File: config.mk
export PLATFORM = asap7
export DESIGN_NAME = apb_cmd_sequencer
export DESIGN_NICKNAME = d
export VERILOG_FILES = /design/src/rtl/apb_cmd_sequencer.sv
export SDC_FILE = /design/constraint.sdc
export NUM_CORES = 1
export LEC_CHECK = 0
export ABC_AREA = 1
export BUFFER_PORTS_ARGS = -buffer_cell BUFx2_ASAP7_75t_R
export CAP_MARGIN = 40
export CELL_PAD_IN_SITES_DETAIL_PLACEMENT = 1
export CELL_PAD_IN_SITES_GLOBAL_PLACEMENT = 2
export CORE_MARGIN = 3
export CORE_UTILIZATION = 40
export CORNER = TC
export DETAILED_ROUTE_END_ITERATION = 10
export PLACE_DENSITY_LB_ADDON = 0.1
export SLEW_MARGIN = 20
export SYNTH_ARGS = -nofsm -noshare
export SYNTH_HDL_FRONTEND = slang
export SYNTH_SLANG_ARGS = --single-unit
File: constraint.sdc
# times in ps, capacitances in fF
create_clock -name pclk -period 360 [get_ports pclk]
set_input_delay 54 -clock pclk [delete_from_list [all_inputs] [get_ports pclk]]
set_output_delay 54 -clock pclk [all_outputs]
set_load 0.5 [all_outputs]
File: src/rtl/apb_cmd_sequencer.sv
// Command front-end for the APB bridge: buffers host read/write commands and walks
// each one through SETUP/ACCESS, returning read data and status with a per-access timeout.
module apb_cmd_sequencer #(
  parameter int CMD_DEPTH = 4,
  parameter int TIMEOUT   = 16
) (
  input  logic        pclk,
  input  logic        Reset,
  input  logic        cmd_valid,
  output logic        cmd_ready,
  input  logic        cmd_write,
  input  logic [1:0]  cmd_sel,
  input  logic [4:0]  cmd_addr,
  input  logic [31:0] cmd_wdata,
  output logic        transfer,
  output logic        penable,
  output logic        pwrite,
  output logic [1:0]  Psel,
  output logic [4:0]  write_paddr,
  output logic [4:0]  apb_read_paddr,
  output logic [31:0] write_data,
  input  logic        pready,
  input  logic [31:0] apb_read_data_out,
  input  logic        PSLVERR,
  input  logic [2:0]  Error_Identify,
  output logic        rsp_valid,
  input  logic        rsp_ready,
  output logic [31:0] rsp_rdata,
  output logic        rsp_err,
  output logic [2:0]  rsp_code
);

  localparam int AW = $clog2(CMD_DEPTH);
  localparam int CW = $clog2(TIMEOUT + 1);

  typedef enum logic [1:0] {S_IDLE, S_SETUP, S_ACCESS, S_RESP} state_t;

  typedef struct packed {
    logic        write;
    logic [1:0]  sel;
    logic [4:0]  addr;
    logic [31:0] wdata;
  } cmd_t;

  cmd_t          fifo_q [CMD_DEPTH];
  logic [AW:0]   wr_ptr_q, wr_ptr_d, rd_ptr_q, rd_ptr_d;
  logic          empty, full, push, pop;
  cmd_t          head;

  state_t        state_q;
  logic [CW-1:0] tmo_q;
  logic          transfer_q, penable_q, pwrite_q;
  logic [1:0]    psel_q;
  logic [4:0]    waddr_q, raddr_q;
  logic [31:0]   wdata_q;
  logic          rsp_valid_q, rsp_err_q;
  logic [31:0]   rsp_rdata_q;
  logic [2:0]    rsp_code_q;

  // Extra pointer bit distinguishes full from empty when the index bits match.
  assign empty = (wr_ptr_q == rd_ptr_q);
  assign full  = (wr_ptr_q[AW] != rd_ptr_q[AW]) && (wr_ptr_q[AW-1:0] == rd_ptr_q[AW-1:0]);
  assign push  = cmd_valid && !full;
  assign pop   = (state_q == S_IDLE) && !empty;
  assign head  = fifo_q[rd_ptr_q[AW-1:0]];

  always_comb begin
    wr_ptr_d = wr_ptr_q + {{AW{1'b0}}, push};
    rd_ptr_d = rd_ptr_q + {{AW{1'b0}}, pop};
  end

  always_ff @(posedge pclk) begin
    if (push) fifo_q[wr_ptr_q[AW-1:0]] <= '{cmd_write, cmd_sel, cmd_addr, cmd_wdata};
  end

  always_ff @(posedge pclk or negedge Reset) begin
    if (!Reset) begin
      wr_ptr_q <= '0;
      rd_ptr_q <= '0;
    end else begin
      wr_ptr_q <= wr_ptr_d;
      rd_ptr_q <= rd_ptr_d;
    end
  end

  always_ff @(posedge pclk or negedge Reset) begin
    if (!Reset) begin
      state_q     <= S_IDLE;
      tmo_q       <= '0;
      transfer_q  <= 1'b0;
      penable_q   <= 1'b0;
      pwrite_q    <= 1'b0;
      psel_q      <= '0;
      waddr_q     <= '0;
      raddr_q     <= '0;
      wdata_q     <= '0;
      rsp_valid_q <= 1'b0;
      rsp_err_q   <= 1'b0;
      rsp_rdata_q <= '0;
      rsp_code_q  <= '0;
    end else begin
      case (state_q)
        S_IDLE: begin
          if (!empty) begin
            if (head.sel == 2'd1 || head.sel == 2'd2) begin
              state_q    <= S_SETUP;
              transfer_q <= 1'b1;
              penable_q  <= 1'b0;
              psel_q     <= head.sel;
              pwrite_q   <= head.write;
              waddr_q    <= head.write ? head.addr : 5'd0;
              raddr_q    <= head.write ? 5'd0 : head.addr;
              wdata_q    <= head.wdata;
            end else begin
              state_q     <= S_RESP;
              rsp_valid_q <= 1'b1;
              rsp_err_q   <= 1'b1;
              rsp_code_q  <= 3'b110;
              rsp_rdata_q <= '0;
            end
          end
        end
        S_SETUP: begin
          state_q   <= S_ACCESS;
          penable_q <= 1'b1;
          tmo_q     <= '0;
        end
        S_ACCESS: begin
          // A late pready on the final allowed cycle still wins over the timeout.
          if (pready || tmo_q == CW'(TIMEOUT - 1)) begin
            state_q     <= S_RESP;
            rsp_valid_q <= 1'b1;
            rsp_err_q   <= pready ? PSLVERR : 1'b1;
            rsp_code_q  <= pready ? Error_Identify : 3'b111;
            rsp_rdata_q <= (pready && !pwrite_q) ? apb_read_data_out : 32'd0;
            transfer_q  <= 1'b0;
            penable_q   <= 1'b0;
            pwrite_q    <= 1'b0;
            psel_q      <= '0;
            waddr_q     <= '0;
            raddr_q     <= '0;
            wdata_q     <= '0;
            tmo_q       <= '0;
          end else begin
            tmo_q <= tmo_q + CW'(1);
          end
        end
        S_RESP: begin
          if (rsp_ready) begin
            state_q     <= S_IDLE;
            rsp_valid_q <= 1'b0;
            rsp_err_q   <= 1'b0;
            rsp_code_q  <= '0;
            rsp_rdata_q <= '0;
          end
        end
        default: state_q <= S_IDLE;
      endcase
    end
  end

  assign cmd_ready      = !full;
  assign transfer       = transfer_q;
  assign penable        = penable_q;
  assign pwrite         = pwrite_q;
  assign Psel           = psel_q;
  assign write_paddr    = waddr_q;
  assign apb_read_paddr = raddr_q;
  assign write_data     = wdata_q;
  assign rsp_valid      = rsp_valid_q;
  assign rsp_err        = rsp_err_q;
  assign rsp_rdata      = rsp_rdata_q;
  assign rsp_code       = rsp_code_q;

endmodule

==> flow_summary.toml, run 1 <==
[status]
outcome = "finished clean"

[critical_path]
ff2ff_path_depth = 9
worst_setup_path_end_kind = "register"
slowest_stage = "DFFASRHQNx1"
endpoint = "fifo_q[3][28]"
critPathTopFamily = "simple AND/OR/NAND/NOR gates"
crit_path_frequent_cell = "NAND2x1"
cp.required_ps = 440
arrival_ps = 427
r2r-start = "rd_ptr_q[0]"
max_stage_delay_ps = 60
path_depth = 9
critPathBufInv = 2
worstSetupPathType = "register to register"
r2r-end = "fifo_q[3][28]"
worstPathCellList = "BUFx6f, XNOR2x2, NAND2x1, OA21x2, NAND2x1, NOR2x1, BUFx6f, NAND2x1, OAI21x1"
start_kind = "register"
path_max_fanout = 42
worstSetupStartpoint = "rd_ptr_q[0]"
timing.reg2reg.setup_slack_ps = 13

[power]
seqPwrFrac_pct = 36.5
swShare_pct = 41.92
p_leak_nw = 162.8
comb_power_share_pct = 50.2
powerDensity_nw_per_um2 = 22740
clockPowerShare_pct = 13.3
p_int_mw = 2.843
netSwitchingPower_mw = 2.052
peakVddDrop_mv = 8.125
finalPower_mw = 4.895

[global_routing]
grt_pass1_vias = 11480
overflow = 0
grtUsageTotal_pct = 6.673
grt_pass1_wl_um = 6584
grt_max_degree = 76

[sta]
period_share_pct = 96.40
fmax_mhz = 2882
tns_ps = 0
setup_violations = 0
rsz0062_at_grt = "false"
finalHoldViolations = 0
finalClockSkew_ps = 10.14
fin_crit_ps = 347.0
whs_ps = 6.388
tightest_slew_ps = 223.8
finalMaxSlewViolations = 0
slew_headroom_pct = 30.05

[flow_run]
drv_cap = 0

[logic_synthesis]
synth.ff_latch_count = 257
avgSynthCellArea_um2 = 0.1390
synth_comb_area_leader = "compound AO/OA/AOI/OAI gates"
synth_cells = 1324
yosysTopAreaCellShare_pct = 25.35
ys_types = 29
synth-simple-area-share_pct = 19.85
synthXorXnorAreaFrac_pct = 1.054
ys_seq_area_share_pct = 45.34
syn_area_um2 = 184.0
yosys-top-cells-area = "DFFHQNx1 25%, DFFASRHQNx1 20%, OAI21x1 16%"
synth-compound-area-share_pct = 26.60
yosysTopAreaCell = "DFFHQNx1"
yosys_warnings = 1
yosys.area_share.adder_pct = 0

[routing]
routedWlPerCell_um = 2.385
drt-total-wl_um = 4295
first_pass_iters = 4
drt_iter0_markers = 112
wl_m4_um = 342
drc = 0
highest_layer = "M5"
route.m3.wl_um = 1922
vias = 12220
viasPerCell = 6.783
m2_length_um = 1869
drtAntennaViolNets = 0

[die]
core-area_um2 = 450.3
die_area_um2 = 753.4
die_y_um = 27.45
start_util_pct = 40.86
die_w_um = 27.45
io-pin-count = 166
rows = 78

[finish]
final_common_cell = "OAI21x1"
area_delta_synth_final_pct = 16.98
final_cell_mix = "256 x OAI21x1, 245 x BUFx2, 223 x NAND2x1"
drive_above_1_share_pct = 22.37
num_antenna_cells = 0
fin_nets = 1715

[placement]
gp_congestion = 0.5268
dp_hpwl_um = 3087
io_buffers = 165

[cts]
cts_resized = 0
cts_sinks = 257
root_buffer = "BUFx8"
htreeDepth = 1
path_clk_slew_ps = 18
cts_tree = "done"
clockBufferDepth = 3
cts_made_buffers = 17
clkLatencyLatePin_ps = 91

[min_path]
hp-class = "input pin to register"
hold_start = "Error_Identify[2]"
[logic make-up (layout without fill, tap and decap cells)]
group,count (synthesis),in the layout
compound gates,454,454
simple gates,372,372
flops,257,257
buf+inv,228,453
xor+xnor,12,12
other cells,1,97
[synth_stat cells, drive strengths merged]
library cell and number:
AOI21 43, TIEHI 1, XOR2 7, DFFASRHQN 97, INV 137, XNOR2 5, OR2 3, OAI22 2
AND2 15, AO21 141, NOR2 42, OR3 33, DFFHQN 160, OAI21 256, AND3 3, BUF 91
OA22 5, OA21 7, NAND2 227, NAND3 49
[routing by layer]
layer / vias to the layer above / GRT usage, %
M3: 393 / 12.55
M4: 87 / 2.381
M5: 0 / 1.777
M2: 6917 / 15.87
M7: - / 0
M6: 0 / 0
M1: 4819 / -
[flip-flops by register name (all words and copies together), names as in the netlist]
register,cells
wr_ptr_q,3
fifo_q,160
write_data,32
tmo_q,5
rsp_rdata,32
rsp_code,3
rsp_valid,1
Psel,2
write_paddr,5
transfer,1
penable,1
rsp_err,1
state_q,2
rd_ptr_q,3
pwrite,1
apb_read_paddr,5
[metrics by stage]
stage | std cells | worst slack [ps] | util, % | area, um^2
2_1_floorplan | 1420 | 35.45 | - | 188.2
3_3_place_gp | 1688 | 4.860 | 44.97 | 202.5
3_5_place_dp | 1688 | 0.7509 | 44.97 | 202.5
4_1_cts | 1793 | 0.6455 | 47.62 | 214.5
5_1_grt | 1801 | 3.237 | 47.80 | 215.3
6_report | 1801 | 12.98 | 47.80 | 215.3
[worst reg2reg max path: stages, from the launching register on]
cell         delay [ps]
DFFASRHQNx1          60
BUFx6f               27
XNOR2x2              37
NAND2x1              13
OA21x2               31
NAND2x1              24
NOR2x1               26
BUFx6f               35
NAND2x1              71
OAI21x1              16
[power by group through the flow]
| stage | registers [mW] | logic (mW) | clock network (mW) |
|---|---|---|---|
| global route | 1.81 | 2.62 | 0.690 |
| CTS | 1.80 | 2.47 | 0.665 |
| global placement | 1.82 | 2.43 | 0 |
| detailed placement | 1.83 | 2.45 | 0 |
| floorplan | 1.78 | 2.05 | 0 |
| finish | 1.78 | 2.46 | 0.652 |
[cell type report]
cell class                      count  area (um^2)
Fill cell                        2967        235.1
Timing Repair Buffer              286        23.04
Clock buffer                       23        5.584
Multi-Input combinational cell    838        87.41
Clock inverter                      7       0.9040
Tie cell                           97        4.243
Tap cell                          156        4.549
Inverter                          137        6.109
Sequential cell                   257        83.43
[worst min path at each step]
stage | end | cells past startpoint
after global placement | fifo_q[3][33] | 1
after CTS | tmo_q[1] | 3
final | rsp_code[2] | 5
after detailed placement | fifo_q[2][33] | 1
after floorplan | Psel[0] | 0
after global routing | rsp_code[2] | 5
[what timing repair did]
action                     4_1_cts  5_1_grt
hold buffers                    75        1
setup buffers                    0        7
hold endpoints to repair       225        1
setup endpoints to repair        0      174
(Power assumes the default switching activity.)
==> inputs of run 2 (changes only) <==
--- a/config.mk
+++ b/config.mk
@@ -14,7 +14,7 @@
 export CORE_UTILIZATION = 40
 export CORNER = TC
 export DETAILED_ROUTE_END_ITERATION = 10
-export PLACE_DENSITY_LB_ADDON = 0.1
+export PLACE_DENSITY = 0.91
 export SLEW_MARGIN = 20
 export SYNTH_ARGS = -nofsm -noshare
 export SYNTH_HDL_FRONTEND = slang
==> flow_summary.toml, run 2 (synthesis results as in run 1) <==
[critical_path]
timing.reg2reg.setup_slack_ps = 14
slowest_stage = "DFFASRHQNx1"
arrival_ps = 420
cp.required_ps = 435
worstSetupPathType = "register to register"
worst_setup_path_end_kind = "register"
path_max_fanout = 36
max_stage_delay_ps = 67
worstPathCellList = "BUFx10, XNOR2x2, NAND2x1, OA21x2, NAND2x1, NOR2x1, BUFx10, NAND2x2, OAI21x1"
start_kind = "register"

[routing]
drtAntennaViolNets = 0
first_pass_iters = 3
viasPerCell = 6.900
drc = 0
vias = 12450
drt-total-wl_um = 4366
route.m3.wl_um = 2102
m2_length_um = 1738
wl_m4_um = 401
routedWlPerCell_um = 2.420
drt_iter0_markers = 150

[die]
rows = 78
die_w_um = 27.45
core-area_um2 = 450.3
die_y_um = 27.45
die_area_um2 = 753.4
io-pin-count = 166
start_util_pct = 40.86

[finish]
final_common_cell = "OAI21x1"
fin_area_um2 = 217.7
fin_nets = 1719
final_cells = 1804
largest_register_ffs = 160
drive_above_1_share_pct = 23.06
filler_cell_count = 2937
final_cell_mix = "256 x OAI21x1, 240 x BUFx2, 216 x NAND2x1"
num_antenna_cells = 0
area_delta_synth_final_pct = 18.28

[global_routing]
overflow = 0
grt_pass1_wl_um = 6722
grt_pass1_vias = 11880
grtUsageTotal_pct = 6.803
grt_max_degree = 98

[power]
p_leak_nw = 167.1
clockPowerShare_pct = 13.5
p_int_mw = 2.920
peakVddDrop_mv = 9.045
netSwitchingPower_mw = 2.075
comb_power_share_pct = 50.5
swShare_pct = 41.54
finalPower_mw = 4.996
seqPwrFrac_pct = 36.0
powerDensity_nw_per_um2 = 22950

[sta]
period_share_pct = 95.99
tightest_slew_ps = 223.2
slew_headroom_pct = 30.25
finalMaxSlewViolations = 0
fmax_mhz = 2894
finalHoldViolations = 0
finalClockSkew_ps = 10.22
rsz0062_at_grt = "false"
whs_ps = 7.837
fin_crit_ps = 345.6
layout_setup_ws_ps = 14.45
setup_violations = 0

[flow_run]
drv_cap = 0

[placement]
dp_hpwl_um = 3153
place_ws_ps = 0.5738
io_buffers = 165
gp_congestion = 0.5346
dp_cells = 1693
dpl_cell_area_um2 = 203.6

[cts]
cts_tree = "done"
clkLatencyLatePin_ps = 90
cts_sinks = 257
root_buffer = "BUFx8"
cts_made_buffers = 16
path_clk_slew_ps = 18
htreeDepth = 1
clockBufferDepth = 3

[status]
outcome = "finished clean"

[min_path]
hp-class = "input pin to register"
## run 2: stage by stage
stage | TNS [ps] | util, %
final | 0 | 48.33
after global routing | 0 | 48.33
after CTS | 0 | 47.90
after detailed placement | 0 | 45.21
after global placement | -16.46 | 45.13
after floorplan | 0 | -
## run 2: worst paths after layout
path	start	end	cells past startpoint
min in group asynchronous	Reset	write_data[8]	4
max in group asynchronous	Reset	write_data[21]	5
hold reg to reg	fifo_q[1][33]	fifo_q[1][33]	1
setup / recovery	rd_ptr_q[0]	fifo_q[1][15]	9
hold / removal	Error_Identify[2]	rsp_code[2]	5
setup reg to reg	rd_ptr_q[0]	fifo_q[1][15]	9
## run 2: routing by layer
layer	up-vias	GRT usage, %
M2	7073	15.22
M7	-	0
M6	0	0
M4	93	2.542
M5	4	1.478
M3	450	13.78
M1	4827	-
## run 2: timing repair
action | CTS | global route
resized for setup | 2 | 12
pin swaps | 0 | 1
setup endpoints to repair | 6 | 29
setup buffers | 0 | 7
hold buffers | 73 | 1
gates cloned | 0 | 1
endpoints found under the hold margin | 224 | 32
## run 2: area by class of cell
cell class              count  area [um^2]  share of cell area [%]
inverters                 137        6.109                   2.807
clock inverters             6       0.7873                  0.3617
flip-flops and latches    257        83.43                   38.33
well taps                 156        4.549                   2.090
repair buffers            291        24.60                   11.30
multi-input cells         838        87.93                   40.40
clock buffers              22        6.007                   2.760
tie cells                  97        4.243                   1.949
## run 2: critical path, delay by kind of cell, from the launching register on
| family | cells | cell delay (ps) |
|---|---|---|
| and+or+nand+nor | 4 | 91 |
| buffers and inverters | 2 | 73 |
| DFF | 1 | 67 |
| AOI/OAI and AO/OA | 2 | 44 |
| xor gates and xnor gates | 1 | 36 |
## run 2: power by group through the flow
stage,clock network [mW],logic [mW],registers (mW)
2_1_floorplan,0,2.05,1.78
6_report,0.675,2.52,1.80
4_1_cts,0.686,2.51,1.80
3_3_place_gp,0,2.45,1.82
3_5_place_dp,0,2.49,1.83
5_1_grt,0.709,2.68,1.82
==> inputs of run 3 (changes only) <==
--- a/config.mk
+++ b/config.mk
@@ -6,15 +6,17 @@
 export NUM_CORES = 1
 export LEC_CHECK = 0
 export ABC_AREA = 1
+export ABC_CLOCK_PERIOD_IN_PS = 300
 export BUFFER_PORTS_ARGS = -buffer_cell BUFx2_ASAP7_75t_R
 export CAP_MARGIN = 40
 export CELL_PAD_IN_SITES_DETAIL_PLACEMENT = 1
 export CELL_PAD_IN_SITES_GLOBAL_PLACEMENT = 2
 export CORE_MARGIN = 3
-export CORE_UTILIZATION = 40
+export CORE_UTILIZATION = 36
 export CORNER = TC
+export CTS_CLUSTER_DIAMETER = 5
 export DETAILED_ROUTE_END_ITERATION = 10
-export PLACE_DENSITY = 0.91
+export PLACE_DENSITY = 0.88
 export SLEW_MARGIN = 20
 export SYNTH_ARGS = -nofsm -noshare
 export SYNTH_HDL_FRONTEND = slang
==> constraint.sdc (replaced) <==
# times in ps, capacitances in fF
create_clock -name pclk -period 300 [get_ports pclk]
set_input_delay 45 -clock pclk [delete_from_list [all_inputs] [get_ports pclk]]
set_output_delay 45 -clock pclk [all_outputs]
set_load 0.5 [all_outputs]
==> flow_summary.toml, run 3 (synthesis results as in run 1) <==
[routing]
drc = 0
drt-total-wl_um = 5429
viasPerCell = 6.972
route.m3.wl_um = 2693
drtAntennaViolNets = 0
vias = 14050
first_pass_iters = 4
routedWlPerCell_um = 2.694
drt_iter0_markers = 205
wl_m4_um = 509
m2_length_um = 2065

[power]
netSwitchingPower_mw = 2.974
clockPowerShare_pct = 21.6
seqPwrFrac_pct = 27.8
p_int_mw = 4.817
powerDensity_nw_per_um2 = 29740
peakVddDrop_mv = 8.470
comb_power_share_pct = 50.6
p_leak_nw = 242.9
swShare_pct = 38.17

[die]
die_y_um = 28.61
start_util_pct = 36.82
io-pin-count = 166
core-area_um2 = 499.7
rows = 82
die_w_um = 28.61
die_area_um2 = 818.4

[critical_path]
crit_path_frequent_cell = "BUFx6f"
max_stage_delay_ps = 65
worstSetupPathType = "register to register"
worstPathCellList = "BUFx6f, XNOR2x2, NAND2x1, OA21x2, BUFx6f, NAND2x2, NOR2x2, BUFx6f, BUFx12f, NAND2x2, OAI21x1"
timing.reg2reg.setup_slack_ps = -29
slowest_stage = "DFFASRHQNx1"
worst_setup_path_end_kind = "register"
path_max_fanout = 6
critPathBufInv = 4
critPathTopFamily = "buffers and inverters"
arrival_ps = 411
cp.required_ps = 382
start_kind = "register"
r2r-end = "fifo_q[3][3]"
ff2ff_path_depth = 11
r2r-start = "rd_ptr_q[1]"

[finish]
fin_area_um2 = 262.0
num_antenna_cells = 0
final_util_pct = 52.43
area_delta_synth_final_pct = 42.38
regArea_um2 = 83.43
final_common_cell = "BUFx2"
multi_input_area_um2 = 97.16
filler_cell_count = 3128
largest_register_ffs = 160
fin_nets = 1902
final_cell_mix = "300 x BUFx2, 256 x OAI21x1, 160 x DFFHQNx1"
drive_above_1_share_pct = 40.03

[placement]
place_ws_ps = -23.56
io_buffers = 165
dp_hpwl_um = 3418
gp_congestion = 0.5400
dpl_cell_area_um2 = 209.2

[status]
outcome = "finished with violations"
violations = "negative setup slack"

[cts]
clkLatencyLatePin_ps = 95
cts_sinks = 257
cts_made_buffers = 38
htreeDepth = 2
clockBufferDepth = 3
root_buffer = "BUFx8"
path_clk_slew_ps = 11
cts_tree = "done"

[sta]
finalMaxSlewViolations = 0
finalClockSkew_ps = 11.20
fin_crit_ps = 329.1
tns_ps = -4930
period_share_pct = 109.7
tightest_slew_ps = 165.8
setup_violations = 248
slew_headroom_pct = 48.18
fmax_mhz = 3039
rsz0062_at_grt = "true"
whs_ps = 4.360
finalHoldViolations = 0
layout_setup_ws_ps = -29.06

[global_routing]
grt_pass1_vias = 13250
grt_pass1_wl_um = 8044
grt_max_degree = 37
overflow = 0
grtUsageTotal_pct = 7.792

[flow_run]
drv_cap = 0

[min_path]
hp-class = "input pin to register"
worstHoldPathCells = 4
hold_start = "cmd_wdata[16]"
hold_end = "fifo_q[0][16]"
[run 3: cell types whose count changed in the layout (fill, tap and decap cells not counted), moves of 9 or more]
| cell | before | now |
|---|---|---|
| BUFx12f | 0 | 58 |
| NAND2x1 | 216 | 69 |
| BUFx3 | 26 | 47 |
| BUFx16f | 15 | 34 |
| NAND2x2 | 11 | 158 |
| NOR2x2 | 5 | 14 |
| NOR2x1 | 37 | 28 |
| BUFx2 | 240 | 300 |
| BUFx6f | 16 | 45 |
| BUFx4f | 1 | 11 |
[run 3: what timing repair did]
action                                  4_1_cts  5_1_grt
setup buffers                                28       10
pin swaps                                    87       36
cloned                                       30        3
endpoints found under the hold margin       230        2
hold buffers                                129        2
endpoints found under the setup margin      246      249
resized for setup                           289       62
[run 3: worst max-delay path by stage]
stage           startpoint             to  depth (start not counted)
2_1_floorplan   state_q[0]  rsp_rdata[10]                         10
3_3_place_gp   rd_ptr_q[0]  write_data[9]                         11
3_5_place_dp   rd_ptr_q[1]   fifo_q[0][2]                          9
4_1_cts        rd_ptr_q[1]      cmd_ready                          5
5_1_grt        rd_ptr_q[1]   fifo_q[3][3]                         11
6_report       rd_ptr_q[1]   fifo_q[3][3]                         11
[run 3: power by group through the flow]
stage	combinational, mW	sequential, mW	clock (mW)
after floorplan	2.50	2.13	0
after CTS	3.87	2.16	1.69
final	3.94	2.17	1.68
after global routing	4.12	2.20	1.73
after detailed placement	3.18	2.19	0
after global placement	3.14	2.18	0
[run 3: per-layer routing]
layer	track usage, %	share of wire [%]
M4	2.437	9.4
M7	0	0
M6	0	0
M3	16.12	50
M2	17.29	38
M5	1.836	2.9
[run 3: worst min-delay path: stages]
cell and delay (ps):
BUFx2 15, BUFx2 27, NAND2x2 16, OAI21x1 7
[run 3: layout make-up]
| type | count | area share (%) |
|---|---|---|
| clock buffers | 63 | 6.305 |
| clock inverters | 7 | 0.3784 |
| inverters | 137 | 2.382 |
| multi-input cells | 838 | 37.08 |
| flip-flops and latches | 257 | 31.84 |
| well taps | 164 | 1.825 |
| tie cells | 97 | 1.619 |
| repair buffers | 452 | 18.56 |
[run 3: stage by stage]
stage | total power, mW | cells
after CTS | 7.722 | 2006
after global routing | 8.051 | 2015
after floorplan | 4.639 | 1420
final | 7.791 | 2015
after global placement | 5.316 | 1750
after detailed placement | 5.371 | 1750
